File: config.mk
export PLATFORM = ihp-sg13g2
export DESIGN_NAME = ama_riscv_fetch
export DESIGN_NICKNAME = d
export VERILOG_FILES = /design/src/rtl/ama_riscv_fetch_pkg.sv /design/src/rtl/ama_riscv_next_pc.sv /design/src/rtl/ama_riscv_fetch.sv
export SDC_FILE = /design/constraint.sdc
export NUM_CORES = 1
export LEC_CHECK = 0
export BUFFER_PORTS_ARGS = -buffer_cell sg13g2_buf_2
export CAP_MARGIN = 20
export CORE_MARGIN = 20
export CORE_UTILIZATION = 50
export DETAILED_ROUTE_END_ITERATION = 6
export GPL_TIMING_DRIVEN = 0
export PLACE_DENSITY = 0.92
export SYNTH_ARGS = -nofsm -noshare
export SYNTH_HDL_FRONTEND = slang
export SYNTH_SLANG_ARGS = --single-unit
File: constraint.sdc
create_clock -name clk -period 2.25 [get_ports clk]
set_input_delay 0 -clock clk [delete_from_list [all_inputs] [get_ports clk]]
set_output_delay 0 -clock clk [all_outputs]
set_load 0.005 [all_outputs]
File: src/rtl/ama_riscv_fetch_pkg.sv
// Shared definitions for the instruction-fetch stage: next-PC select
// encodings, the bubble instruction and the default reset PC.
package ama_riscv_fetch_pkg;

    typedef enum logic [1:0] {
        PC_SEL_START_ADDR = 2'd0,
        PC_SEL_INC4       = 2'd1,
        PC_SEL_ALU        = 2'd2,
        PC_SEL_RSVD       = 2'd3
    } pc_sel_t;

    // addi x0, x0, 0
    localparam logic [31:0] NOP_INST   = 32'h0000_0013;
    localparam logic [31:0] START_ADDR = 32'h0000_0000;

    // Jump/branch targets are forced onto a word boundary; bit 1 is only
    // reported through the sticky misalignment flag.
    function automatic logic [31:0] word_align(input logic [31:0] addr);
        return {addr[31:2], 2'b00};
    endfunction

endpackage

File: src/rtl/ama_riscv_next_pc.sv
// Next-PC selection mux together with the shared pc + 4 adder.
module ama_riscv_next_pc #(
    parameter logic [31:0] START_ADDR = 32'h0000_0000
) (
    input  logic [1:0]  pc_sel,
    input  logic [31:0] pc,
    input  logic [31:0] alu_out,
    output logic [31:0] next_pc,
    output logic [31:0] pc_inc4
);
    import ama_riscv_fetch_pkg::*;

    // pc + 4 wraps naturally at 2^32
    always_comb begin
        pc_inc4 = pc + 32'd4;
    end

    // Reserved encoding holds the PC rather than flagging an error
    always_comb begin
        next_pc = pc;
        case (pc_sel_t'(pc_sel))
            PC_SEL_START_ADDR: next_pc = START_ADDR;
            PC_SEL_INC4:       next_pc = pc_inc4;
            PC_SEL_ALU:        next_pc = word_align(alu_out);
            default:           next_pc = pc;
        endcase
    end

endmodule

File: src/rtl/ama_riscv_fetch.sv
// Instruction-fetch stage: owns the PC, drives the synchronous IMEM and
// presents an aligned (pc_id, inst_id) pair to decode, replacing the
// instruction with a NOP for the cycle after reset, stall or clear.
module ama_riscv_fetch #(
    parameter logic [31:0] START_ADDR = ama_riscv_fetch_pkg::START_ADDR,
    parameter int          IMEM_AW    = 14,
    parameter logic [31:0] NOP_INST   = ama_riscv_fetch_pkg::NOP_INST
) (
    input  logic               clk,
    input  logic               rst,
    input  logic [1:0]         pc_sel,
    input  logic               pc_we,
    input  logic               stall_if,
    input  logic               clear_if,
    input  logic [31:0]        alu_out,
    output logic               imem_en,
    output logic [IMEM_AW-1:0] imem_addr,
    input  logic [31:0]        imem_rdata,
    output logic [31:0]        pc_id,
    output logic [31:0]        pc_inc4_id,
    output logic [31:0]        inst_id,
    output logic               inst_valid_id,
    output logic               fetch_misaligned
);
    import ama_riscv_fetch_pkg::*;

    logic [31:0] pc;
    logic [31:0] next_pc;
    logic [31:0] pc_inc4;
    logic [31:0] fetch_addr;
    logic        rst_q;
    logic        stall_q;
    logic        clear_q;
    logic        bubble;
    logic        misaligned_q;

    ama_riscv_next_pc #(
        .START_ADDR (START_ADDR)
    ) u_next_pc (
        .pc_sel  (pc_sel),
        .pc      (pc),
        .alu_out (alu_out),
        .next_pc (next_pc),
        .pc_inc4 (pc_inc4)
    );

    // PC register: reload on reset, otherwise advance only when decode allows
    always_ff @(posedge clk) begin
        if (rst) begin
            pc <= START_ADDR;
        end else if (pc_we) begin
            pc <= next_pc;
        end
    end

    // IMEM is addressed with the value the PC is about to take, so the
    // registered read data always lines up with pc one cycle later
    always_comb begin
        if (rst) begin
            fetch_addr = START_ADDR;
        end else if (pc_we) begin
            fetch_addr = next_pc;
        end else begin
            fetch_addr = pc;
        end
        imem_addr = fetch_addr[IMEM_AW+1:2];
        imem_en   = rst | pc_we;
    end

    // Bubble flags: each marks the next ID cycle as a NOP; reset drops any
    // pending stall/clear so only the single post-reset bubble remains
    always_ff @(posedge clk) begin
        rst_q <= rst;
        if (rst) begin
            stall_q <= 1'b0;
            clear_q <= 1'b0;
        end else begin
            stall_q <= stall_if;
            clear_q <= clear_if;
        end
    end

    // Sticky record of an accepted jump target with bit 1 set
    always_ff @(posedge clk) begin
        if (rst) begin
            misaligned_q <= 1'b0;
        end else if (pc_we && (pc_sel == PC_SEL_ALU) && alu_out[1]) begin
            misaligned_q <= 1'b1;
        end
    end

    // ID outputs: substitute the NOP whenever a bubble is pending
    always_comb begin
        bubble           = rst_q | stall_q | clear_q;
        inst_id          = bubble ? NOP_INST : imem_rdata;
        inst_valid_id    = ~bubble;
        pc_id            = pc;
        pc_inc4_id       = pc_inc4;
        fetch_misaligned = misaligned_q;
    end

endmodule

Word-level counts from Yosys, hierarchy flattened
Cells that the tools add are included.

Flip-flop bits (word level): 36. Bits in latches: 0. RAM bits: 0. Memory bits (read-only): 0. Input port bits: 71. Output and inout bits: 113. Word-level logic and storage cells: 22. Memories: 0.

Add/subtract/negate cells: 1. $mul: 0. Divide/modulo/power cells: 0. Magnitude comparators: 0. Equal/unequal tests: 2. Shift-type cells: 0. Multiplexer cells: 4. Bitwise operators: 4. Reduce and logical (&&, ||, !) cells: 5.

Operator list (count): case mux 32 bit (3 select lines) (1); adder 32 x 3 -> 32 bit, second input constant (1); 2-to-1 mux 16 bit (2); 2-to-1 mux 32 bit (1); OR 1 bit (3); nonzero test 3 bit (1); == test 2 x 1 -> 1 bit, second input constant (1); == test 2 bit, second input constant (1); logical AND 1 bit (2); logical NOT 2 bit (1); AND reduction 2 bit (1); NOT 1 bit (1).

Logic depth before layout (Yosys ltp)
Depth in word-level cells: 4. Gate-level depth with buffers: 7. Depth with buffers taken out: 5.

By module
Synthesis repeated with hierarchy kept, for this count alone.

Cell total of the unflattened synthesis: 417. Area total of the unflattened synthesis: 5470.2 um2.

Modules (own cells, without submodules): ama_riscv_fetch (times used 1, cells an instance 187, area each 3108.1 um2, sequential area each 1763.6 um2); ama_riscv_next_pc (times used 1, cells an instance 230, area each 2362.2 um2, sequential area each 0.0 um2).

Worst setup path before layout
Ideal clock, no wire load.

Path kind: reg-to-reg. Start: register pc[2], in the netlist pc_id[2]. End: register pc[19], in the netlist pc_id[19]. Library setup time: 0.138 ns. Arrival time: 1.212 ns. Data required time: 2.112 ns. Setup slack: 0.900 ns. Stages on the path, launching flop included: 7. Path buffers: 1. Period minus slack after synthesis: 1.350 ns. Cells stage by stage: dfrbpq_1 -> buf_8 -> nand4_1 -> nor3_2 -> nand4_1 -> a21o_1 -> a221oi_1.

Longest elaborated chain between the ends: 2.

RTL lines: from (decl) (RTL line ama_riscv_fetch.sv:27) `logic [31:0] pc;`; from (signal assigned) (RTL line ama_riscv_fetch.sv:52) `pc <= next_pc;`; adder 32 x 3 -> 32 bit (RTL line ama_riscv_next_pc.sv:15) `pc_inc4 = pc + 32'd4;`; case mux 32 bit (3 select lines) (RTL line ama_riscv_next_pc.sv:21) `case (pc_sel_t'(pc_sel))`.

Every way passes these cells. A chain may end at the register's enable or synchronous reset.

Worst setup path in the final report
Start: register pc[7], in the netlist pc_id[7]. End: output pc_inc4_id[20].

Longest elaborated chain between the ends: 1.

RTL lines: adder 32 x 3 -> 32 bit (RTL line ama_riscv_next_pc.sv:15); to (decl) (RTL line ama_riscv_fetch.sv:20) `output logic [31:0] pc_inc4_id,`.

Every way passes these cells.

==> impl_metrics.yaml <==
drt:
  wl_metal3_um: 8200
  ant_nets: 0
  finalWirelength_um: 17900
  dr_wl_metal4_um: 1550
  dr.pass1.iters: 4
  post_drt_wl_per_cell_um: 29.0
  drcViolationCount: 0
  vias: 3673
  drt_iter0_drc: 332
  wl_metal2_um: 8140
  via_per_inst: 5.94
cells_and_area:
  n_antenna_cell: 0
  finalInstanceArea_um2: 7220
  final_cell_mix: "buf_2, buf_1, and2_1"
  area_growth_pct: 47.4
  final_common_cell: "buf_2"
  finalNetCount: 687
  layout-drive-gt1-share_pct: 31.6
timing:
  final.setup.tns_ns: 0
  slew_violations: 0
  fin_crit_sh_pct: 83.4
  rsz0062_at_grt: "no"
  maxSlewHeadroom_pct: 85.8
  fmax_mhz: 533
  finalSetupViolations: 0
  hold_violations: 0
  fin_crit_ns: 1.88
  clock_skew_ns: 0.00617
  hold_slack_ns: 0.0155
  fanout_violations: 0
  tightest_slew_ns: 0.355
critical_path:
  rr_startpoint: "pc_id[7]"
  worst-path-buf-inv: 4
  max_stage_delay_ns: 0.23
  cp_max_fo: 8
  crit_top_cell: "buf_1"
  r2r_slack_ns: 0.39
  reg2reg_to: "pc_id[19]"
  crit_path_end_kind: "output pin"
  path_delay_family: "simple AND/OR/NAND/NOR gates"
  critPathLaunch: "pc_id[7]"
  crit_path_top_delay_cell: "buf_1"
  worst_setup_path_start_kind: "flop"
  endpoint: "pc_inc4_id[20]"
  worstSetupPathDepth: 9
  arrival_ns: 1.88
  reg2regPathDepth: 7
  cp.required_ns: 2.25
  path_class: "flop to output pin"
  path_cells: "buf_8, buf_1, nand3_1, nor4_2, buf_1, and2_1, nor2b_1, xor2_1, buf_2"
synth:
  netlist_top_cells_area: "dfrbpq_1, and2_1, a21oi_1"
  synth_top_area_share_pct: 36.0
  synth_area_um2: 4900
  yosysWarnings: 1
  ys_seq_area_share_pct: 36.0
  synthCells: 360
  yosysTopAreaCell: "dfrbpq_1"
  synth_cell_type_count: 29
  avgSynthCellArea_um2: 13.6
  ys_seq_elements: 36
global_routing:
  grtUsageTotal_pct: 12.0
  grt_max_degree: 9
  grt_pass1_wl_um: 25500
  grt.overflow.total: 0
  grt_pass1_vias: 3393
  antenna_found_initial: 0
floorplan:
  n_tap_cell: 0
  coreArea_um2: 9300
  die_area_um2: 19300
  io_pins: 184
  start_util_pct: 52.7
  row_count: 25
  die_h_um: 139
  die_w_um: 139
min_path:
  holdCritPathClass: "input port to flop"
  hold_depth: 3
clocking:
  cts_resized: 0
  postCtsSetupRepairBufs: 0
  cts-root-buf: "buf_4"
  cts_made_buffers: 9
  cts.sinks: 36
  cts_tree: "done"
  clock_latency_ns: 0.23
  cts_max_path_buffers: 2
  h-tree-depth: 3
  path_clk_slew_ns: 0.04
  ctsHoldBuffers: 6
run_status:
  status: "finished clean"
power:
  power_density_nw_per_um2: 210
  p_leak_nw: 179
  ir_worst_vdd_uv: 2220
flow_run:
  cap_viol_max_count: 0
place:
  place_area_um2: 6950
  dp_hpwl_um: 14900
  port_buffers: 181
  gp_congestion: 0.656
==> cell families (layout without fill, tap and decap cells) <==
| kind of cell | count (synthesis) | after routing | share of synthesized area (%) |
|---|---|---|---|
| simple gates | 160 | 160 | 29.9 |
| compound gates | 88 | 88 | 19.0 |
| buf+inv | 48 | 271 | 6.93 |
| flops | 36 | 36 | 36.0 |
| xor+xnor | 27 | 27 | 8.00 |
| other cells | 1 | 36 | 0.148 |
==> worst min-delay path by stage <==
| stage | from | endpoint | slack [ns] |
|---|---|---|---|
| after floorplan | rst | rst_q | 0.03 |
| after global placement | rst | rst_q | 0.1 |
| after detailed placement | rst | rst_q | 0.10 |
| after CTS | alu_out[13] | pc_id[13] | 0.004 |
| after global routing | alu_out[11] | pc_id[11] | 0.01 |
| final | alu_out[13] | pc_id[13] | 0.02 |
==> power by group <==
| part | total (mW) | internal, mW | switching [mW] |
|---|---|---|---|
| Combinational | 0.283 | 0.140 | 0.143 |
| Sequential | 0.920 | 0.898 | 0.0219 |
| Clock | 0.314 | 0.152 | 0.162 |
==> layer usage <==
metal | part of all wire (%) | vias up | track usage, %
Metal5 | 0.11 | - | 0.0369
Metal4 | 8.7 | 2 | 1.64
Metal3 | 46 | 261 | 18.9
Metal2 | 45 | 1653 | 29.0
Metal1 | - | 1757 | -
==> registers in the layout (all words and copies together), names as in the netlist <==
name,count
stall_q,1
rst_q,1
pc_id,32
fetch_misaligned,1
clear_q,1
==> Yosys cell counts <==
master and number:
nand3_1 11, a21o_1 7, nor3_2 1, a221oi_1 14, tiehi 1, xnor2_1 14, a22oi_1 17, or4_1 4
nor3_1 6, xor2_1 13, o21ai_1 16, or3_1 1, or2_1 4, and4_1 1, inv_1 23, and3_1 2
dfrbpq_1 36, nor4_2 1, a21oi_1 34, nand2b_1 14, nor4_1 6, nand2_1 26, nand4_1 11, and2_1 42
buf_1 23, nor2b_1 11, nor2_1 18, buf_8 2, or3_2 1
==> metrics by stage <==
step | util (%) | instances | worst slack [ns] | power (mW)
after floorplan | - | 395 | 0.900 | 1.04
after global placement | 73.1 | 576 | 0.649 | 1.18
after detailed placement | 74.8 | 598 | 0.478 | 1.20
after CTS | 77.5 | 617 | 0.400 | 1.51
after global routing | 77.7 | 618 | 0.234 | 1.56
final | 77.7 | 618 | 0.373 | 1.52
==> tightest hold or removal path: cells and delay by family <==
family / cells / cell delay [ns]
AOI/OAI and AO/OA: 2 / 0.14
buffers and inverters: 1 / 0.06
==> final cells by class <==
| class | count | area, um2 |
|---|---|---|
| sequential | 36 | 1760 |
| clock inverter | 4 | 21.8 |
| clock buffer | 9 | 131 |
| multi-input combinational | 275 | 2790 |
| inverter | 23 | 125 |
| tie | 36 | 261 |
| timing repair buffer | 210 | 1920 |
| buffer | 25 | 214 |
| fill | 420 | 2080 |
(Power assumes the default switching activity.)
